The PDK used here is IHP SG13G2 with a modified .lib file: the timing, capacitance and power values were changed, while the .lef, .gds and wire RC files are unchanged. All results below are for the modified .lib, and differ from what the original PDK gives.

### src/rtl/shift_reg_ctrl.sv
// Command-driven shift register: parallel load plus multi-cycle SHL/SHR/ROL,
// one bit per clock, with a valid/ready command handshake and a done pulse.
module shift_reg_ctrl #(
    parameter int unsigned WIDTH = 8
) (
    input  logic                     clk,
    input  logic                     reset_n,
    input  logic                     cmd_valid,
    output logic                     cmd_ready,
    input  logic [1:0]               cmd_op,
    input  logic [$clog2(WIDTH)-1:0] cmd_cnt,
    input  logic [WIDTH-1:0]         d,
    input  logic                     ser_in,
    output logic [WIDTH-1:0]         q,
    output logic                     busy,
    output logic                     done
);

    localparam int unsigned CW = $clog2(WIDTH);

    localparam logic [1:0] OpLoad = 2'b00;
    localparam logic [1:0] OpShl  = 2'b01;
    localparam logic [1:0] OpShr  = 2'b10;
    localparam logic [1:0] OpRol  = 2'b11;

    typedef enum logic [1:0] {
        StIdle  = 2'b00,
        StShift = 2'b01,
        StDone  = 2'b10
    } state_e;

    state_e           state_q, state_d;
    logic [WIDTH-1:0] shreg_q, shreg_d;
    logic [CW-1:0]    cnt_q, cnt_d;
    logic [1:0]       op_q, op_d;
    logic             accept;

    assign accept = cmd_valid && (state_q == StIdle);

    always_ff @(posedge clk or negedge reset_n) begin
        if (!reset_n) begin
            state_q <= StIdle;
            shreg_q <= '0;
            cnt_q   <= '0;
            op_q    <= OpLoad;
        end else begin
            state_q <= state_d;
            shreg_q <= shreg_d;
            cnt_q   <= cnt_d;
            op_q    <= op_d;
        end
    end

    always_comb begin
        state_d = state_q;
        shreg_d = shreg_q;
        cnt_d   = cnt_q;
        op_d    = op_q;

        unique case (state_q)
            StIdle: begin
                if (accept) begin
                    if (cmd_op == OpLoad) begin
                        shreg_d = d;
                        state_d = StDone;
                    end else if (cmd_cnt == '0) begin
                        state_d = StDone;
                    end else begin
                        // Operands are latched here; q only starts moving on the next edge.
                        cnt_d   = cmd_cnt;
                        op_d    = cmd_op;
                        state_d = StShift;
                    end
                end
            end
            StShift: begin
                unique case (op_q)
                    OpShl:   shreg_d = {shreg_q[WIDTH-2:0], ser_in};
                    OpShr:   shreg_d = {ser_in, shreg_q[WIDTH-1:1]};
                    OpRol:   shreg_d = {shreg_q[WIDTH-2:0], shreg_q[WIDTH-1]};
                    default: shreg_d = shreg_q;
                endcase
                cnt_d = cnt_q - 1'b1;
                if (cnt_q == CW'(1)) begin
                    state_d = StDone;
                end
            end
            StDone: begin
                state_d = StIdle;
            end
            default: begin
                state_d = StIdle;
            end
        endcase
    end

    assign q         = shreg_q;
    assign cmd_ready = (state_q == StIdle);
    assign busy      = (state_q != StIdle);
    assign done      = (state_q == StDone);

endmodule

### config.mk
export PLATFORM = ihp-sg13g2
export DESIGN_NAME = shift_reg_ctrl
export DESIGN_NICKNAME = d
export VERILOG_FILES = /design/src/rtl/shift_reg_ctrl.sv
export SDC_FILE = /design/constraint.sdc
export NUM_CORES = 1
export LEC_CHECK = 0
export ABC_AREA = 1
export BUFFER_PORTS_ARGS = -buffer_cell sg13g2_buf_2
export CELL_PAD_IN_SITES_DETAIL_PLACEMENT = 0
export CELL_PAD_IN_SITES_GLOBAL_PLACEMENT = 1
export CORE_MARGIN = 22
export CORE_UTILIZATION = 39
export CTS_CLUSTER_DIAMETER = 80
export DETAILED_ROUTE_END_ITERATION = 8
export LIB_FILES = /design/modified/sg13g2_stdcell_typ_1p20V_25C.lib
export PLACE_DENSITY_LB_ADDON = 0.1
export SKIP_CTS_REPAIR_TIMING = 1
export SYNTH_ARGS = -nofsm -noshare
export SYNTH_HDL_FRONTEND = slang
export SYNTH_SLANG_ARGS = --single-unit
### constraint.sdc
create_clock -name clk -period 1 [get_ports clk]
set_clock_uncertainty 0.05 [all_clocks]
set_input_delay 0.1 -clock clk [delete_from_list [all_inputs] [get_ports clk]]
set_output_delay 0.1 -clock clk [all_outputs]
set_load 0.01 [all_outputs]
### ihp-sg13g2_excerpts/config.mk
# Some lines of ihp-sg13g2/config.mk
# A value set with ?= is a default, which the design's own settings replace.
export DONT_USE_CELLS += \
sg13g2_lgcp_1 \
sg13g2_sighold \
sg13g2_slgcp_1 \
sg13g2_dfrbp_2
export MIN_ROUTING_LAYER    ?= Metal2
export MAX_ROUTING_LAYER    ?= Metal5
### ihp-sg13g2_excerpts/tech.lef
# Some lines of ihp-sg13g2/lef/sg13g2_tech.lef
LAYER Metal1
  TYPE ROUTING ;
  DIRECTION HORIZONTAL ;
  PITCH 0.42 ;
  WIDTH 0.16 ;
END Metal1
LAYER Metal2
  TYPE ROUTING ;
  DIRECTION VERTICAL ;
  PITCH 0.48 ;
  WIDTH 0.20 ;
END Metal2
LAYER Metal3
  TYPE ROUTING ;
  DIRECTION HORIZONTAL ;
  PITCH 0.42 ;
  WIDTH 0.20 ;
END Metal3
LAYER Metal4
  TYPE ROUTING ;
  DIRECTION VERTICAL ;
  PITCH 0.48 ;
  WIDTH 0.20 ;
END Metal4
LAYER Metal5
  TYPE ROUTING ;
  DIRECTION HORIZONTAL ;
  PITCH 0.42 ;
  WIDTH 0.20 ;
END Metal5
# Some lines of ihp-sg13g2/lef/sg13g2_stdcell.lef
SITE CoreSite
  CLASS CORE ;
  SIZE 0.48 BY 3.78 ;
END CoreSite
### ihp-sg13g2_excerpts/setRC.tcl
# Some lines of ihp-sg13g2/setRC.tcl
# Resistance in kohm and capacitance in pF, per um of wire. Final timing uses extracted values instead.
set_layer_rc -layer Metal2 -resistance 2.53519E-03 -capacitance 1.69121E-04
set_layer_rc -layer Metal3 -resistance 1.54329E-03 -capacitance 1.82832E-04
set_layer_rc -layer Metal4 -resistance 6.31424E-04 -capacitance 1.66454E-04
set_layer_rc -layer Metal5 -resistance 6.84051E-04 -capacitance 8.57431E-05
set_wire_rc -signal -resistance 2.07259E-03 -capacitance 1.73072E-04
set_wire_rc -clock -resistance 2.48603E-03 -capacitance 1.44812E-04
### ihp-sg13g2_excerpts/modified/cells.lib
/* Modified .lib (not the original IHP SG13G2 values) */
/* Excerpt of the modified library that the flow read. It holds, for a selection of cell families,
   the type with the most instances after synthesis of run 1. It also covers part of the worst setup
   path after synthesis of run 1. Delay tables are given for some arcs of that path, cut to the rows
   and columns near its slews and loads. The other tables are samples, cut to their first index
   points. Other cells, attributes and tables are omitted. */
/* /design/modified/sg13g2_stdcell_typ_1p20V_25C.lib (modified) */
library (sg13g2_stdcell_typ_1p20V_25C) {
  delay_model : table_lookup;
  capacitive_load_unit (1,pf);
  leakage_power_unit : "1pW";
  time_unit : "1ns";
  voltage_unit : "1V";
  input_threshold_pct_fall : 50;
  input_threshold_pct_rise : 50;
  nom_voltage : 1.2;
  output_threshold_pct_fall : 50;
  output_threshold_pct_rise : 50;
  slew_lower_threshold_pct_fall : 20;
  slew_lower_threshold_pct_rise : 20;
  slew_upper_threshold_pct_fall : 80;
  slew_upper_threshold_pct_rise : 80;
  power_lut_template (POWER_7x7ds1) {
    variable_1 : input_transition_time;
    variable_2 : total_output_net_capacitance;
  }
  lu_table_template (TIMING_DELAY_7x7ds1) {
    variable_1 : input_net_transition;
    variable_2 : total_output_net_capacitance;
  }
  power_lut_template (passive_POWER_7x1ds1) {
    variable_1 : input_transition_time;
  }
  cell (sg13g2_a21oi_1) {
    area : 9.072;
    cell_leakage_power : 85.8578;
    pin (Y) {
      direction : "output";
      function : "!((A1*A2)+B1)";
      internal_power () {
        related_pin : "B1";
        rise_power (POWER_7x7ds1) {
          index_1 ("0.0186, 0.0966, 0.174");
          index_2 ("0.001, 0.0234");
          values ( \
            "0.00156539, 0.00187772", \
            "0.0015239, 0.00170401", \
            "0.0016314, 0.00165057" \
          );
        }
      }
    }
    pin (A1) {
      direction : "input";
      capacitance : 0.00259197;
    }
    pin (A2) {
      direction : "input";
      capacitance : 0.00262256;
    }
    pin (B1) {
      direction : "input";
      capacitance : 0.00247533;
    }
  }
  cell (sg13g2_a21oi_2) {
    area : 14.5152;
    pin (Y) {
      direction : "output";
      function : "!((A1*A2)+B1)";
      timing () {
        related_pin : "A1";
        timing_sense : negative_unate;
        timing_type : combinational;
        cell_rise (TIMING_DELAY_7x7ds1) {
          index_1 ("0.0186, 0.0966, 0.174");
          index_2 ("0.001, 0.0468");
          values ( \
            "0.0337245, 0.141031", \
            "0.0531653, 0.166605", \
            "0.0633893, 0.188037" \
          );
        }
      }
    }
    pin (A1) {
      direction : "input";
      capacitance : 0.00499921;
    }
    pin (A2) {
      direction : "input";
      capacitance : 0.00522904;
    }
    pin (B1) {
      direction : "input";
      capacitance : 0.00485049;
    }
  }
  cell (sg13g2_and2_1) {
    area : 9.072;
    cell_leakage_power : 90.8226;
    pin (X) {
      direction : "output";
      function : "(A*B)";
      timing () {
        related_pin : "A";
        timing_sense : positive_unate;
        timing_type : combinational;
        cell_rise (TIMING_DELAY_7x7ds1) {
          index_1 ("0.0966, 0.174, 0.3294");
          index_2 ("0.001, 0.0234, 0.039");
          values ( \
            "0.0659864, 0.112724, 0.141954", \
            "0.0801394, 0.127431, 0.156812", \
            "0.100142, 0.149388, 0.178605" \
          );
        }
      }
    }
    pin (A) {
      direction : "input";
      capacitance : 0.00203405;
    }
    pin (B) {
      direction : "input";
      capacitance : 0.0020289;
    }
  }
  cell (sg13g2_buf_4) {
    area : 14.5152;
    cell_leakage_power : 215.907;
    pin (X) {
      direction : "output";
      function : "A";
      timing () {
        related_pin : "A";
        timing_sense : positive_unate;
        timing_type : combinational;
        cell_rise (TIMING_DELAY_7x7ds1) {
          index_1 ("0.0186, 0.0966");
          index_2 ("0.001, 0.0936, 0.156");
          values ( \
            "0.0630678, 0.13036, 0.16954", \
            "0.10018, 0.168525, 0.207501" \
          );
        }
      }
    }
    pin (A) {
      direction : "input";
      capacitance : 0.00373917;
    }
  }
  cell (sg13g2_dfrbpq_1) {
    area : 48.9888;
    cell_leakage_power : 290.994;
    pin (Q) {
      direction : "output";
      function : "IQ";
      timing () {
        related_pin : "CLK";
        timing_sense : non_unate;
        timing_type : rising_edge;
        cell_rise (TIMING_DELAY_7x7ds1) {
          index_1 ("0.0186, 0.0966, 0.174");
          index_2 ("0.001, 0.0234");
          values ( \
            "0.182885, 0.259221", \
            "0.226843, 0.303851", \
            "0.256876, 0.333742" \
          );
        }
      }
    }
    pin (CLK) {
      direction : "input";
      capacitance : 0.00299125;
      internal_power () {
        rise_power (passive_POWER_7x1ds1) {
          index_1 ("0.0186, 0.0966, 0.174");
          values ( \
            "0.00718042, 0.00692933, 0.00694648" \
          );
        }
      }
    }
    pin (D) {
      direction : "input";
      capacitance : 0.00153319;
    }
    pin (RESET_B) {
      direction : "input";
      capacitance : 0.00549359;
    }
    ff (IQ,IQN) {
      clear : "RESET_B'";
      clocked_on : "CLK";
      next_state : "D";
    }
  }
  cell (sg13g2_inv_1) {
    area : 5.4432;
    cell_leakage_power : 76.2339;
    pin (Y) {
      direction : "output";
      function : "!(A)";
    }
    pin (A) {
      direction : "input";
      capacitance : 0.00283878;
    }
  }
  cell (sg13g2_inv_4) {
    area : 10.8864;
    pin (Y) {
      direction : "output";
      function : "!(A)";
      timing () {
        related_pin : "A";
        timing_sense : negative_unate;
        timing_type : combinational;
        cell_fall (TIMING_DELAY_7x7ds1) {
          index_1 ("0.0186, 0.0966, 0.174");
          index_2 ("0.001, 0.0936");
          values ( \
            "0.0115479, 0.0512012", \
            "0.022706, 0.0835507", \
            "0.0283531, 0.107655" \
          );
        }
      }
    }
    pin (A) {
      direction : "input";
      capacitance : 0.0111089;
    }
  }
  cell (sg13g2_nor2_1) {
    area : 7.2576;
    cell_leakage_power : 82.0943;
    pin (Y) {
      direction : "output";
      function : "!(A+B)";
      timing () {
        related_pin : "A";
        timing_sense : negative_unate;
        timing_type : combinational;
        cell_rise (TIMING_DELAY_7x7ds1) {
          index_1 ("0.0186, 0.0966, 0.174");
          index_2 ("0.001, 0.0234, 0.039");
          values ( \
            "0.04027, 0.166, 0.252188", \
            "0.0629862, 0.195878, 0.282356", \
            "0.0753293, 0.221948, 0.309529" \
          );
        }
      }
      internal_power () {
        related_pin : "B";
        rise_power (POWER_7x7ds1) {
          index_1 ("0.0186, 0.0966");
          index_2 ("0.001, 0.0234");
          values ( \
            "0.0019538, 0.00231924", \
            "0.00188083, 0.00209769" \
          );
        }
      }
    }
    pin (A) {
      direction : "input";
      capacitance : 0.00288865;
    }
    pin (B) {
      direction : "input";
      capacitance : 0.00277311;
    }
  }
  cell (sg13g2_o21ai_1) {
    area : 9.072;
    cell_leakage_power : 112.71;
    pin (Y) {
      direction : "output";
      function : "!((A1+A2)*B1)";
      timing () {
        related_pin : "A1";
        timing_sense : negative_unate;
        timing_type : combinational;
        cell_rise (TIMING_DELAY_7x7ds1) {
          index_1 ("0.0186, 0.0966, 0.174");
          index_2 ("0.001, 0.0234, 0.039");
          values ( \
            "0.0621626, 0.207973, 0.307815", \
            "0.0886739, 0.23811, 0.338215", \
            "0.105912, 0.263901, 0.364373" \
          );
        }
      }
    }
    pin (A1) {
      direction : "input";
      capacitance : 0.0023938;
    }
    pin (A2) {
      direction : "input";
      capacitance : 0.00237183;
    }
    pin (B1) {
      direction : "input";
      capacitance : 0.00227884;
    }
  }
  cell (sg13g2_xnor2_1) {
    area : 14.5152;
    cell_leakage_power : 171.395;
    pin (Y) {
      direction : "output";
      function : "!(A^B)";
      timing () {
        related_pin : "A";
        timing_sense : non_unate;
        timing_type : combinational;
        cell_rise (TIMING_DELAY_7x7ds1) {
          index_1 ("0.0186, 0.0966");
          index_2 ("0.001, 0.0234");
          values ( \
            "0.0462367, 0.158453", \
            "0.0696471, 0.185796" \
          );
        }
      }
    }
    pin (A) {
      direction : "input";
      capacitance : 0.00466609;
    }
    pin (B) {
      direction : "input";
      capacitance : 0.0042233;
    }
  }
}
(results with the modified .lib)
-- Word-level counts from Yosys, hierarchy flattened
Index checks and enable logic that the tools add are counted.
- register bits after elaboration: 15
- output and inout bits: 11
- add/subtract/negate cells: 1
- equality and inequality tests: 12
- multiplexer cells: 13
- bitwise logic cells: 2
- reduce and logical (&&, ||, !) cells: 10
- operators by type and width (kind ; count):
    $pmux W8 S3 ; 1
    $mux W8 ; 2
    $pmux W8 S2 ; 1
    $reduce_and A4 Y1 ; 3
    $mux W3 ; 3
    $mux W2 ; 4
    $eq A2 B2 Y1 const B ; 3
    $ne A2 B2 Y1 const B ; 3
    $pmux W3 S2 ; 1
    $eq A2 B1 Y1 const B ; 2
    $logic_not A2 Y1 ; 2
    $ne A2 B1 Y1 const B ; 2
    $ne A4 B1 Y1 const B ; 1
    $pmux W2 S2 ; 1
    $reduce_bool A2 Y1 ; 2
    $eq A3 B1 Y1 const B ; 1
    $logic_not A3 Y1 ; 1
    $sub A3 B1 Y3 const B ; 1
    $not A1 Y1 ; 2
    $reduce_and A2 Y1 ; 1
    $logic_and A1 B1 Y1 ; 1

-- Depth between registers and ports, before layout
Gate-level depths: netlist of run 1.
- depth after elaboration: 5
- gate-level depth with buffers: 8
- gate-level depth less buffers: 7

-- Least setup slack after synthesis of run 1
No wires, ideal clock.
- path type: register to register
- from: register state_q[1]
- to: register shreg_q[0], in the netlist q[0]
- library setup time: 132 ps
- arrival time: 667 ps
- data required time: 818 ps
- setup slack: 151 ps
- stages on the path, launching flop included: 9
- buffers on the path: 2
- path through: dfrbpq_1 inv_4 and2_1 buf_4 a21oi_2 and2_1 buf_4 a21oi_2 inv_1
- longest elaborated chain between the ends: 4
- elaborated cells between the ends (all ways): 9
- those cells by class: eq/ne (4); mux (1); reduce/logical (4)
- RTL lines (item ; RTL line ; RTL):
    start, declared ; 32 ; state_e state_q, state_d;
    start signal, assigned ; 42 ; state_q <= StIdle;
    start signal, assigned ; 47 ; state_q <= state_d;
    $logic_not A2 Y1 ; 38, 60 ;
    $logic_and A1 B1 Y1 ; 38 ; assign accept = cmd_valid && (state_q == StIdle);
    $ne A2 B1 Y1 (no source line) ; n/a ;
    $reduce_and A4 Y1 (no source line) ; n/a ;
    end signal, assigned ; 48 ; shreg_q <= shreg_d;
    end, declared ; 33 ; logic [WIDTH-1:0] shreg_q, shreg_d;
Several ways; a longest one is shown, not always the timed one.
A chain may end at the register's enable or synchronous reset.

-- Worst setup path after layout of run 1
- from: register state_q[0]
- to: register op_q[0]
- longest elaborated chain between the ends: 3
- RTL lines (item ; RTL line ; RTL):
    $logic_not A2 Y1 (*) ; 38, 60 ;
    $logic_and A1 B1 Y1 ; 38 ;
    $reduce_and A4 Y1 (no source line) (*) ; n/a ;
    end signal, assigned ; 45 ; op_q <= OpLoad;
    end signal, assigned ; 50 ; op_q <= op_d;
    end, declared ; 35 ; logic [1:0] op_q, op_d;
Mark *: on every way between the ends. The rest lies on a longest branch, timed or not.

-- The excerpt's cells in the synthesized netlist of run 1
- instances and area (cell type ; count ; area (µm²)):
    a21oi_1 ; 34 ; 308.4
    inv_1 ; 29 ; 157.9
    nor2_1 ; 27 ; 196.0
    dfrbpq_1 ; 15 ; 734.8
    and2_1 ; 4 ; 36.3
    buf_4 ; 3 ; 43.5
    a21oi_2 ; 2 ; 29.0
    xnor2_1 ; 2 ; 29.0
    o21ai_1 ; 2 ; 18.1
    inv_4 ; 1 ; 10.9
    other types (7) ; 19 ; 193.9
    total ; 138 ; 1757.9

-- Slew, load and delay along the worst setup path after synthesis of run 1
No wires, ideal clock.
- path type: register to register
- clock arrival at the launching flip-flop: 0.0000 ns
- arc by arc (cell type ; arc ; edge in and out ; slew at the input (ns) ; load capacitance (pF) ; cell delay (ns)):
    dfrbpq_1 ; CLK -> Q ; rise -> rise ; 0.0000 ; 0.0168 ; 0.2261
    inv_4 ; A -> Y ; rise -> fall ; 0.0909 ; 0.0096 ; 0.0274
    and2_1 ; A -> X ; fall -> fall ; 0.0182 ; 0.0036 ; 0.0420
    buf_4 ; A -> X ; fall -> fall ; 0.0161 ; 0.0293 ; 0.0720
    a21oi_2 ; A1 -> Y ; fall -> rise ; 0.0329 ; 0.0226 ; 0.0884
    and2_1 ; A -> X ; rise -> rise ; 0.0981 ; 0.0039 ; 0.0723
    buf_4 ; A -> X ; rise -> rise ; 0.0217 ; 0.0239 ; 0.0812
    a21oi_2 ; A2 -> Y ; rise -> fall ; 0.0365 ; 0.0028 ; 0.0403
    inv_1 ; A -> Y ; fall -> rise ; 0.0277 ; 0.0015 ; 0.0173
- arrival time: 0.6669 ns
- data required time: 0.8178 ns
- setup slack: 0.1509 ns

(results with the modified .lib)
==> impl_metrics.prom, run 1 <==
# TYPE chip_impl_metric gauge
chip_impl_info{name="outcome",value="finished clean"} 1
chip_impl_info{name="path_class",value="reg2reg"} 1
chip_impl_metric{name="synth-warning-count",unit=""} 1
chip_impl_metric{name="clkSinkCount",unit=""} 15
chip_impl_metric{name="initial_antenna_violation_count",unit=""} 0
chip_impl_metric{name="clockPowerShare",unit="%"} 9.5
chip_impl_metric{name="post_synth.cell_area_avg",unit="sq um"} 12.7
chip_impl_metric{name="globalRouteTotalUtil",unit="%"} 4.51
chip_impl_metric{name="slew-limit-headroom",unit="%"} 92.9
chip_impl_metric{name="critical-path-max-stage-delay",unit="ps"} 250
chip_impl_metric{name="route.detailed.drc",unit=""} 0
chip_impl_metric{name="placeableCoreArea",unit="sq um"} 4290
chip_impl_metric{name="area.sequential",unit="sq um"} 735
chip_impl_metric{name="floorplan.die.height",unit="microns"} 111
chip_impl_metric{name="final_util",unit="%"} 48.4
chip_impl_info{name="post-synth-top-area-cell",value="sg13g2_dfrbpq_1"} 1
chip_impl_metric{name="wl_metal3",unit="microns"} 1620
chip_impl_metric{name="grt-ovfl-total",unit=""} 0
chip_impl_metric{name="route.metal4.wl",unit="microns"} 98
chip_impl_info{name="cts.root.buffer_cell",value="sg13g2_buf_2"} 1
chip_impl_metric{name="combinationalPowerShare",unit="%"} 48.6
chip_impl_metric{name="place_hpwl",unit="microns"} 2940
chip_impl_metric{name="antenna_cells_inserted",unit=""} 0
chip_impl_metric{name="fp.dieArea",unit="sq um"} 12400
chip_impl_metric{name="drt_iter0_markers",unit=""} 37
chip_impl_metric{name="numPortBuffers",unit=""} 27
chip_impl_metric{name="multi_input_area",unit="sq um"} 786
chip_impl_metric{name="cts.htree.levels",unit=""} 2
chip_impl_metric{name="max_freq",unit="GHz"} 1.10
chip_impl_metric{name="power_switching_share",unit="%"} 44.8
chip_impl_metric{name="design_power_total",unit="mW"} 2.28
chip_impl_metric{name="setup_total_negative_slack",unit="ps"} 0
chip_impl_metric{name="final_layout_size_suffix_gt1_share",unit="%"} 25.0
chip_impl_info{name="top_cells_by_area_in_the_synthesized_netlist",value="sg13g2_dfrbpq_1 (42%), sg13g2_a21oi_1 (18%), sg13g2_nor2_1 (11%), sg13g2_inv_1 (9.0%), sg13g2_a22oi_1 (4.3%)"} 1
chip_impl_metric{name="clock_latency",unit="ps"} 170
chip_impl_metric{name="first_global_vias",unit=""} 963
chip_impl_metric{name="ys_seq_elements",unit=""} 15
chip_impl_metric{name="synth_seq_area_share",unit="%"} 41.8
chip_impl_info{name="cts_tree",value="built"} 1
chip_impl_info{name="min_path_type",value="in2reg"} 1
chip_impl_metric{name="shortest_clock_period_the_worst_path_allows_after_layout",unit="ps"} 907
chip_impl_metric{name="timing.final.crit_share",unit="%"} 90.7
chip_impl_metric{name="fanout_violations",unit=""} 0
chip_impl_metric{name="rows",unit=""} 17
chip_impl_metric{name="pre_cts_slack",unit="ps"} 90.4
chip_impl_metric{name="postRouteAntennaNets",unit=""} 0
chip_impl_metric{name="power.density",unit="nW/um^2"} 1100
chip_impl_info{name="cpMaxStageDelayCell",value="sg13g2_dfrbpq_1"} 1
chip_impl_metric{name="top_level_ports",unit=""} 28
chip_impl_metric{name="hold-worst-slack",unit="ps"} 29.4
chip_impl_metric{name="route.final.wire_length",unit="microns"} 3720
chip_impl_metric{name="total_leakage_power",unit="nW"} 108
chip_impl_info{name="worst_setup_path_end_kind",value="flip-flop"} 1
chip_impl_metric{name="synth_area",unit="sq um"} 1760
chip_impl_metric{name="floorplan.initialDensity",unit="%"} 41.0
chip_impl_metric{name="gp_congestion",unit=""} 0.519
chip_impl_metric{name="tap-cell-count",unit=""} 0
chip_impl_metric{name="final-max-slew-violation-count",unit=""} 0
chip_impl_metric{name="p_switching",unit="mW"} 1.02
chip_impl_metric{name="number_of_failing_hold_endpoints_at_the_final_stage",unit=""} 0
chip_impl_metric{name="yosys.cell_types.count",unit=""} 17
chip_impl_metric{name="die_width",unit="microns"} 111
chip_impl_metric{name="layout-area-overhead-vs-synth",unit="%"} 18.0
chip_impl_metric{name="power.share.sequential",unit="%"} 42.0
chip_impl_metric{name="wl_metal2",unit="microns"} 2000
chip_impl_metric{name="postLayoutSetupSlackWorst",unit="ps"} 92.6
chip_impl_info{name="critical_path.startpoint_type",value="flip-flop"} 1
chip_impl_metric{name="cts_buffer_depth",unit=""} 2
chip_impl_metric{name="synthesis.nets",unit=""} 155
chip_impl_info{name="grt_setup_unrepaired",value="false"} 1
chip_impl_metric{name="post_synthesis_cells",unit=""} 138
chip_impl_metric{name="routed-via-count",unit=""} 958
chip_impl_metric{name="clock_input_transition_at_the_sequential_cells_of_the_worst_setup_and_hold_paths",unit="ps"} 50
chip_impl_metric{name="grt_pass1_wl",unit="microns"} 5950
chip_impl_metric{name="worst-endpoint-arrival",unit="ps"} 890
chip_impl_metric{name="grt_max_degree",unit=""} 9
chip_impl_metric{name="final_nets",unit=""} 194
chip_impl_metric{name="worst_slew_pin_slew",unit="ps"} 179
chip_impl_metric{name="firstDrtPassIters",unit=""} 4
chip_impl_metric{name="setup_viol_count_final",unit=""} 0
chip_impl_metric{name="critPathRequiredTime",unit="ps"} 980
chip_impl_metric{name="post_drt_wl_per_cell",unit="microns"} 21.1
chip_impl_info{name="crit_chain",value="nor2_2, o21ai_1, nor3_2, nor2_1, a21oi_1"} 1
chip_impl_metric{name="synth_top_area_share",unit="%"} 41.8
chip_impl_metric{name="vias_per_cell",unit=""} 5.44
chip_impl_metric{name="nFillCells",unit=""} 279
chip_impl_metric{name="p_int",unit="mW"} 1.26
chip_impl_metric{name="power.ir.vdd_worst",unit="V"} 0.00810
chip_impl_metric{name="cap_viol_max_count",unit=""} 0
chip_impl_metric{name="cts_buffers",unit=""} 5
chip_impl_metric{name="worstPathMaxFanout",unit=""} 5
## Yosys cell counts (all sizes together)
| cell type | instances |
|---|---|
| xnor2 | 2 |
| nor2 | 29 |
| and2 | 4 |
| o21ai | 2 |
| nor2b | 3 |
| dfrbpq | 15 |
| a21oi | 36 |
| nor3 | 4 |
| inv | 31 |
| a22oi | 7 |
| buf | 5 |
## power by group through the flow
stage	clock network (mW)	logic (mW)	registers [mW]
after CTS	0.220	1.10	0.962
after detailed placement	0	1.09	0.969
after floorplan	0	0.733	0.956
after global placement	0	1.09	0.962
after global routing	0.242	1.29	0.992
final	0.215	1.11	0.955
## cells by family (layout without fill, tap and decap cells)
kind of cell / count (synthesis) / count (layout) / share of synthesized area (%)
and+or+nand+nor: 40 / 40 / 18.5
xor gates and xnor gates: 2 / 2 / 1.65
DFF: 15 / 15 / 41.8
buffers and inverters: 36 / 74 / 13.5
AOI/OAI and AO/OA: 45 / 45 / 24.6
## critical path: cells and delay by family, from the launching register on
kind / cells / cell delay (ps)
flops: 1 / 250
compound gates: 2 / 160
simple gates: 3 / 320
## cell type report
type                       count  area share (%)
clock inverter                 1           0.262
inverter                      31            8.49
sequential                    15            35.4
clock buffer                   5            2.19
timing repair buffer          37            15.7
multi-input combinational     87            37.9
## per-layer routing
| metal | up-vias | global-route usage, % | share of wire (%) |
|---|---|---|---|
| Metal5 | - | 0 | 0 |
| Metal4 | 0 | 0.275 | 2.6 |
| Metal3 | 13 | 6.70 | 44 |
| Metal2 | 420 | 11.7 | 54 |
| Metal1 | 525 | - | - |
## state kept, by name (all words and copies together) (netlist names)
register	cells
cnt_q	3
op_q	2
q	8
state_q	2
## path summary, 6_finish.rpt
kind                            start       end  cells after the start  slack [ps]
setup / recovery           state_q[0]   op_q[0]                      5          90
hold / removal              cmd_op[1]   op_q[1]                      3          30
setup reg to reg           state_q[0]   op_q[0]                      5          90
hold reg to reg                  q[7]      q[7]                      2         270
max in group asynchronous     reset_n      q[5]                      2         550
min in group asynchronous     reset_n  cnt_q[1]                      1         150
## per-stage QoR
step	std cells	area, sq um
4_1_cts	174	2060
3_3_place_gp	168	2000
6_report	176	2070
5_1_grt	176	2070
3_5_place_dp	168	2000
2_1_floorplan	138	1760
## cells in the final DEF (no fill, tap or decap), types with 3 or more instances in the layout
cell and instances:
sg13g2_a22oi_1 7, sg13g2_buf_1 5, sg13g2_inv_1 30, sg13g2_buf_2 37, sg13g2_dfrbpq_1 15, sg13g2_nor3_1 3
sg13g2_a21oi_1 34, sg13g2_nor2b_1 3, sg13g2_nor2_1 27, sg13g2_and2_1 4
No activity file was read; power rests on OpenSTA's default activity.
==> run 2, diff against run 1 <==
--- a/config.mk
+++ b/config.mk
@@ -14,6 +14,7 @@
 export CTS_CLUSTER_DIAMETER = 80
 export DETAILED_ROUTE_END_ITERATION = 8
 export LIB_FILES = /design/modified/sg13g2_stdcell_typ_1p20V_25C.lib
+export MAX_ROUTING_LAYER = Metal4
 export PLACE_DENSITY_LB_ADDON = 0.1
 export SKIP_CTS_REPAIR_TIMING = 1
 export SYNTH_ARGS = -nofsm -noshare
(results with the modified .lib)
==> impl_metrics.prom, run 2 (same netlist as run 1, synthesis figures left out) <==
# TYPE chip_impl_metric gauge
chip_impl_metric{name="fp.dieArea",unit="sq um"} 12400
chip_impl_metric{name="worst_slew_pin_slew",unit="ps"} 179
chip_impl_metric{name="slew-limit-headroom",unit="%"} 92.9
chip_impl_metric{name="globalRouteTotalUtil",unit="%"} 6.29
chip_impl_info{name="critical_path.startpoint_type",value="flip-flop"} 1
chip_impl_metric{name="final_util",unit="%"} 48.4
chip_impl_metric{name="power.ir.vdd_worst",unit="V"} 0.00810
chip_impl_metric{name="firstDrtPassIters",unit=""} 4
chip_impl_info{name="crit_chain",value="nor2_2, o21ai_1, nor3_2, nor2_1, a21oi_1"} 1
chip_impl_info{name="reg2reg_from",value="state_q[0]"} 1
chip_impl_metric{name="layout-area-overhead-vs-synth",unit="%"} 18.0
chip_impl_metric{name="critical-path-max-stage-delay",unit="ps"} 260
chip_impl_info{name="outcome",value="finished clean"} 1
chip_impl_info{name="mostFrequentLayoutCells",value="sg13g2_buf_2 (37), sg13g2_a21oi_1 (34), sg13g2_inv_1 (30), sg13g2_nor2_1 (27), sg13g2_dfrbpq_1 (15)"} 1
chip_impl_metric{name="final_nets",unit=""} 194
chip_impl_info{name="critical_path.reg2reg.endpoint",value="op_q[0]"} 1
chip_impl_metric{name="cap_viol_max_count",unit=""} 0
chip_impl_metric{name="vias_per_cell",unit=""} 5.44
chip_impl_info{name="critical_path.top_delay_family",value="simple AND/OR/NAND/NOR gates"} 1
chip_impl_metric{name="place_hpwl",unit="microns"} 2940
chip_impl_metric{name="first_global_vias",unit=""} 970
chip_impl_info{name="cpMaxStageDelayCell",value="sg13g2_dfrbpq_1"} 1
chip_impl_metric{name="grt_pass1_wl",unit="microns"} 5960
chip_impl_metric{name="worst-endpoint-arrival",unit="ps"} 890
chip_impl_metric{name="worstPathMaxFanout",unit=""} 5
chip_impl_metric{name="route.detailed.drc",unit=""} 0
chip_impl_info{name="hp-start",value="cmd_op[1]"} 1
chip_impl_metric{name="cts.htree.levels",unit=""} 2
chip_impl_metric{name="postLayoutSetupSlackWorst",unit="ps"} 84.7
chip_impl_metric{name="numPortBuffers",unit=""} 27
chip_impl_metric{name="route.final.wire_length",unit="microns"} 3710
chip_impl_info{name="grt_setup_unrepaired",value="false"} 1
chip_impl_metric{name="dpl-instance-area",unit="sq um"} 2000
chip_impl_info{name="layout_commonest_cell",value="sg13g2_buf_2"} 1
chip_impl_metric{name="nFillCells",unit=""} 279
chip_impl_metric{name="rows",unit=""} 17
chip_impl_metric{name="wl_metal2",unit="microns"} 2000
chip_impl_metric{name="drt_iter0_markers",unit=""} 35
chip_impl_info{name="worst_setup_path_end_kind",value="flip-flop"} 1
chip_impl_metric{name="cts_buffers",unit=""} 5
chip_impl_metric{name="grt_max_degree",unit=""} 9
chip_impl_metric{name="placeableCoreArea",unit="sq um"} 4290
chip_impl_metric{name="largest_register_ffs",unit=""} 8
chip_impl_metric{name="clock_input_transition_at_the_sequential_cells_of_the_worst_setup_and_hold_paths",unit="ps"} 50
chip_impl_metric{name="final_cells",unit=""} 176
chip_impl_metric{name="floorplan.initialDensity",unit="%"} 41.0
chip_impl_info{name="path_class",value="reg2reg"} 1
chip_impl_metric{name="critPathRequiredTime",unit="ps"} 980
chip_impl_metric{name="setup_total_negative_slack",unit="ps"} 0
chip_impl_metric{name="antenna_cells_inserted",unit=""} 0
chip_impl_info{name="min_path_type",value="in2reg"} 1
chip_impl_metric{name="timing.final.crit_share",unit="%"} 91.5
chip_impl_metric{name="ff2ff_setup_slack",unit="ps"} 80
chip_impl_metric{name="post_route_cell_area",unit="sq um"} 2070
chip_impl_metric{name="route.metal4.wl",unit="microns"} 103
chip_impl_metric{name="initial_antenna_violation_count",unit=""} 0
chip_impl_metric{name="shortest_clock_period_the_worst_path_allows_after_layout",unit="ps"} 915
chip_impl_metric{name="cts_buffer_depth",unit=""} 2
chip_impl_info{name="cts_tree",value="built"} 1
chip_impl_metric{name="rr_worst_depth",unit=""} 5
chip_impl_metric{name="pre_cts_slack",unit="ps"} 90.4
chip_impl_metric{name="top_level_ports",unit=""} 28
chip_impl_metric{name="critical_path_buf_inv_count",unit=""} 0
chip_impl_metric{name="design_power_total",unit="mW"} 2.28
chip_impl_metric{name="dp.cells",unit=""} 168
chip_impl_metric{name="total_leakage_power",unit="nW"} 108
chip_impl_metric{name="routed-via-count",unit=""} 958
chip_impl_metric{name="wl_metal3",unit="microns"} 1610
chip_impl_info{name="cts.root.buffer_cell",value="sg13g2_buf_2"} 1
chip_impl_metric{name="gp_congestion",unit=""} 0.632
chip_impl_metric{name="clock_latency",unit="ps"} 160
chip_impl_metric{name="setup_viol_count_final",unit=""} 0
chip_impl_metric{name="postRouteAntennaNets",unit=""} 0
chip_impl_metric{name="power.density",unit="nW/um^2"} 1100
chip_impl_metric{name="floorplan.die.height",unit="microns"} 111
chip_impl_metric{name="post_drt_wl_per_cell",unit="microns"} 21.1
chip_impl_metric{name="final-max-slew-violation-count",unit=""} 0
chip_impl_metric{name="worstHoldPathCells",unit=""} 3
chip_impl_metric{name="final_layout_size_suffix_gt1_share",unit="%"} 25.0
chip_impl_metric{name="grt-ovfl-total",unit=""} 0
chip_impl_info{name="worst_hold_path.endpoint",value="op_q[1]"} 1
chip_impl_metric{name="fanout_violations",unit=""} 0
chip_impl_metric{name="max_freq",unit="GHz"} 1.09
chip_impl_metric{name="hold-worst-slack",unit="ps"} 29.0
chip_impl_metric{name="die_width",unit="microns"} 111
chip_impl_metric{name="number_of_failing_hold_endpoints_at_the_final_stage",unit=""} 0
chip_impl_metric{name="tap-cell-count",unit=""} 0
chip_impl_metric{name="clkSinkCount",unit=""} 15
[run 2: cell counts in the layout (fill, tap and decap cells not counted)]
No cell type changed its count.
[run 2: final cells by class]
type | instances | area, sq um | area share, %
Clock buffer | 5 | 45.4 | 2.19
Clock inverter | 1 | 5.44 | 0.262
Timing Repair Buffer | 37 | 327 | 15.7
Sequential cell | 15 | 735 | 35.4
Inverter | 31 | 176 | 8.49
Multi-Input combinational cell | 87 | 786 | 37.9
[run 2: worst reg2reg max path, stage delays in order, from the launching register on]
cell and delay [ps]:
sg13g2_dfrbpq_1 260, sg13g2_nor2_2 90, sg13g2_o21ai_1 110, sg13g2_nor3_2 170
sg13g2_nor2_1 60, sg13g2_a21oi_1 50
[run 2: worst max path at each step]
stage | startpoint | end | slack, ps | cells past startpoint
6_report | state_q[0] | op_q[0] | 80 | 5
5_1_grt | state_q[0] | op_q[1] | 10 | 5
4_1_cts | state_q[0] | q[0] | 80 | 6
3_5_place_dp | state_q[0] | q[0] | 90 | 6
3_3_place_gp | state_q[1] | q[0] | 100 | 6
2_1_floorplan | state_q[1] | q[0] | 150 | 8
[run 2: where the power goes]
| group | internal, mW | total [mW] | switching, mW |
|---|---|---|---|
| logic | 0.394 | 1.11 | 0.713 |
| clock network | 0.0674 | 0.215 | 0.147 |
| registers | 0.794 | 0.955 | 0.161 |
| total | 1.26 | 2.28 | 1.02 |
[run 2: routing by layer]
layer / GRT usage [%] / vias up / share of wire (%)
Metal1: - / 526 / -
Metal2: 11.8 / 417 / 54
Metal3: 6.67 / 15 / 43
Metal4: 0.275 / 0 / 2.8
Metal5: - / - / 0
==> run 3, diff against run 2 <==
--- a/config.mk
+++ b/config.mk
@@ -5,12 +5,11 @@
 export SDC_FILE = /design/constraint.sdc
 export NUM_CORES = 1
 export LEC_CHECK = 0
-export ABC_AREA = 1
 export BUFFER_PORTS_ARGS = -buffer_cell sg13g2_buf_2
 export CELL_PAD_IN_SITES_DETAIL_PLACEMENT = 0
 export CELL_PAD_IN_SITES_GLOBAL_PLACEMENT = 1
 export CORE_MARGIN = 22
-export CORE_UTILIZATION = 39
+export CORE_UTILIZATION = 42
 export CTS_CLUSTER_DIAMETER = 80
 export DETAILED_ROUTE_END_ITERATION = 8
 export LIB_FILES = /design/modified/sg13g2_stdcell_typ_1p20V_25C.lib
(results with the modified .lib)
==> impl_metrics.prom, run 3 <==
# TYPE chip_impl_metric gauge
chip_impl_info{name="crit_end",value="q[3]"} 1
chip_impl_metric{name="route.detailed.drc",unit=""} 0
chip_impl_metric{name="post_synthesis_cells",unit=""} 89
chip_impl_info{name="cpMaxStageDelayCell",value="sg13g2_dfrbpq_1"} 1
chip_impl_info{name="cts_tree",value="built"} 1
chip_impl_metric{name="synth_seq_area_share",unit="%"} 44.3
chip_impl_metric{name="globalRouteTotalUtil",unit="%"} 6.53
chip_impl_metric{name="final-max-slew-violation-count",unit=""} 0
chip_impl_metric{name="ff2ff_setup_slack",unit="ps"} 40
chip_impl_info{name="setup.worst_path.start",value="state_q[0]"} 1
chip_impl_info{name="reg2reg_from",value="state_q[0]"} 1
chip_impl_metric{name="fp.dieArea",unit="sq um"} 11400
chip_impl_metric{name="final_layout_size_suffix_gt1_share",unit="%"} 31.5
chip_impl_metric{name="floorplan.initialDensity",unit="%"} 43.9
chip_impl_metric{name="firstDrtPassIters",unit=""} 4
chip_impl_info{name="min_path_type",value="in2reg"} 1
chip_impl_metric{name="timing.final.crit_share",unit="%"} 95.8
chip_impl_info{name="critical_path.reg2reg.endpoint",value="q[3]"} 1
chip_impl_metric{name="design_power_total",unit="mW"} 2.50
chip_impl_metric{name="dpl-instance-area",unit="sq um"} 1920
chip_impl_metric{name="rows",unit=""} 16
chip_impl_metric{name="numPortBuffers",unit=""} 27
chip_impl_metric{name="routed-via-count",unit=""} 733
chip_impl_metric{name="floorplan.die.height",unit="microns"} 107
chip_impl_metric{name="first_global_vias",unit=""} 861
chip_impl_metric{name="synth_area",unit="sq um"} 1660
chip_impl_metric{name="rr_worst_depth",unit=""} 5
chip_impl_info{name="crit_chain",value="nor2b_1, buf_2, buf_8, mux2_1, mux2_1"} 1
chip_impl_info{name="post-synth-top-area-cell",value="sg13g2_dfrbpq_1"} 1
chip_impl_info{name="synth.cells.most_frequent",value="sg13g2_mux2_1 (23), sg13g2_dfrbpq_1 (15), sg13g2_nor2_1 (8)"} 1
chip_impl_metric{name="clock_input_transition_at_the_sequential_cells_of_the_worst_setup_and_hold_paths",unit="ps"} 50
chip_impl_info{name="critical_path.startpoint_type",value="flip-flop"} 1
chip_impl_metric{name="drt_iter0_markers",unit=""} 40
chip_impl_metric{name="final_cells",unit=""} 124
chip_impl_metric{name="cap_viol_max_count",unit=""} 0
chip_impl_metric{name="slew-limit-headroom",unit="%"} 92.0
chip_impl_metric{name="power.ir.vdd_worst",unit="V"} 0.00418
chip_impl_info{name="cts.root.buffer_cell",value="sg13g2_buf_2"} 1
chip_impl_info{name="top_cells_by_area_in_the_synthesized_netlist",value="sg13g2_dfrbpq_1 (44%), sg13g2_mux2_1 (25%), sg13g2_nor2_1 (3.5%), sg13g2_nor2b_1 (2.7%), sg13g2_o21ai_1 (2.7%)"} 1
chip_impl_metric{name="power.density",unit="nW/um^2"} 1270
chip_impl_info{name="hp-start",value="cmd_op[0]"} 1
chip_impl_metric{name="final_nets",unit=""} 142
chip_impl_metric{name="critical-path-max-stage-delay",unit="ps"} 260
chip_impl_metric{name="antenna_cells_inserted",unit=""} 0
chip_impl_metric{name="ys_seq_elements",unit=""} 15
chip_impl_metric{name="clock_latency",unit="ps"} 160
chip_impl_metric{name="fanout_violations",unit=""} 0
chip_impl_metric{name="layout-area-overhead-vs-synth",unit="%"} 19.0
chip_impl_metric{name="cts.htree.levels",unit=""} 2
chip_impl_metric{name="placeableCoreArea",unit="sq um"} 3770
chip_impl_metric{name="number_of_failing_hold_endpoints_at_the_final_stage",unit=""} 0
chip_impl_metric{name="yosys.cell_types.count",unit=""} 25
chip_impl_metric{name="die_width",unit="microns"} 107
chip_impl_metric{name="grt_max_degree",unit=""} 9
chip_impl_info{name="path_class",value="reg2reg"} 1
chip_impl_info{name="mostFrequentLayoutCells",value="sg13g2_buf_2 (34), sg13g2_mux2_1 (23), sg13g2_dfrbpq_1 (15), sg13g2_nor2_1 (8)"} 1
chip_impl_metric{name="post_synth.cell_area_avg",unit="sq um"} 18.6
chip_impl_info{name="outcome",value="finished clean"} 1
chip_impl_metric{name="largest_register_ffs",unit=""} 8
chip_impl_info{name="path_common_cell",value="sg13g2_mux2_1"} 1
chip_impl_metric{name="synth_top_area_share",unit="%"} 44.3
chip_impl_metric{name="post_drt_wl_per_cell",unit="microns"} 27.4
chip_impl_metric{name="route.final.wire_length",unit="microns"} 3400
chip_impl_metric{name="setup_total_negative_slack",unit="ps"} 0
chip_impl_info{name="synth_most_common_cell",value="sg13g2_mux2_1"} 1
chip_impl_metric{name="vias_per_cell",unit=""} 5.91
chip_impl_metric{name="gp_congestion",unit=""} 0.642
chip_impl_metric{name="setup_viol_count_final",unit=""} 0
chip_impl_metric{name="tap-cell-count",unit=""} 0
chip_impl_metric{name="worst-endpoint-arrival",unit="ps"} 940
chip_impl_metric{name="cts_buffers",unit=""} 5
chip_impl_metric{name="shortest_clock_period_the_worst_path_allows_after_layout",unit="ps"} 958
chip_impl_metric{name="total_leakage_power",unit="nW"} 90.7
chip_impl_info{name="grt_setup_unrepaired",value="false"} 1
chip_impl_info{name="synthFlopType",value="sg13g2_dfrbpq_1"} 1
chip_impl_metric{name="worst_slew_pin_slew",unit="ps"} 199
chip_impl_info{name="layout_commonest_cell",value="sg13g2_buf_2"} 1
chip_impl_metric{name="dp.cells",unit=""} 118
chip_impl_metric{name="post_route_cell_area",unit="sq um"} 1970
chip_impl_metric{name="synth-warning-count",unit=""} 1
chip_impl_info{name="worst_setup_path_end_kind",value="flip-flop"} 1
chip_impl_metric{name="max_freq",unit="GHz"} 1.04
chip_impl_metric{name="place_hpwl",unit="microns"} 2710
chip_impl_metric{name="clkSinkCount",unit=""} 15
chip_impl_metric{name="cts_buffer_depth",unit=""} 2
chip_impl_metric{name="initial_antenna_violation_count",unit=""} 0
chip_impl_metric{name="critPathRequiredTime",unit="ps"} 980
chip_impl_metric{name="synthesis.nets",unit=""} 106
chip_impl_metric{name="top_level_ports",unit=""} 28
chip_impl_metric{name="worstPathMaxFanout",unit=""} 7
chip_impl_metric{name="grt-ovfl-total",unit=""} 0
chip_impl_metric{name="postRouteAntennaNets",unit=""} 0
chip_impl_metric{name="grt_pass1_wl",unit="microns"} 5520
==> run 3: cell types whose count changed in the layout (fill, tap and decap cells not counted), sizes merged, moves of 5 or more <==
| cell | previous run | this run |
|---|---|---|
| a22oi | 7 | 2 |
| mux2 | 0 | 23 |
| nor2 | 29 | 8 |
| a21oi | 36 | 2 |
| inv | 32 | 4 |
==> run 3: report_power, final <==
group | internal [mW] | switching (mW)
registers | 0.812 | 0.189
logic | 0.720 | 0.571
clock network | 0.0673 | 0.143
total | 1.60 | 0.903
==> run 3: worst min path at each step <==
stage,slack (ps),cells past startpoint,endpoint
final,50,2,op_q[0]
after global routing,40,2,op_q[1]
after CTS,50,2,op_q[1]
after detailed placement,230,2,op_q[1]
after global placement,230,2,op_q[0]
after floorplan,160,0,cnt_q[0]
==> run 3: metal layers <==
metal | track usage [%] | wire length (microns) | part of all wire, %
Metal3 | 6.79 | 1480 | 43
Metal2 | 12.7 | 1890 | 56
Metal5 | - | 0 | 0
Metal4 | 0 | 32 | 0.94
==> run 3: worst max-delay path: cells and delay by family (launching register included) <==
kind | cells | cell delay, ps
buf+inv | 2 | 190
flops | 1 | 260
mux | 2 | 190
simple gates | 1 | 130
==> run 3: area by class of cell <==
type / instances / area, sq um
clock buffers: 5 / 45.4
clock inverters: 1 / 5.44
flip-flops and latches: 15 / 735
multi-input cells: 66 / 835
repair buffers: 34 / 332
fillers: 221 / 1800
inverters: 3 / 21.8
==> run 3: cells by family (layout without fill, tap and decap cells) <==
group	after synthesis	in the layout	synth area share [%]
DFF	15	15	44.3
and+or+nand+nor	30	30	16.5
muxes	23	23	25.2
buffers and inverters	8	43	5.47
AOI/OAI and AO/OA	13	13	8.53
==> run 3: stage by stage <==
stage | setup WS (ps) | hold WS (ps) | util [%]
after floorplan | 37.2 | 161 | -
after global placement | 67.7 | 227 | 50.9
after detailed placement | 19.3 | 230 | 50.9
after CTS | 6.88 | 50.6 | 52.3
after global routing | 4.92 | 41.1 | 52.3
final | 42.3 | 52.5 | 52.3
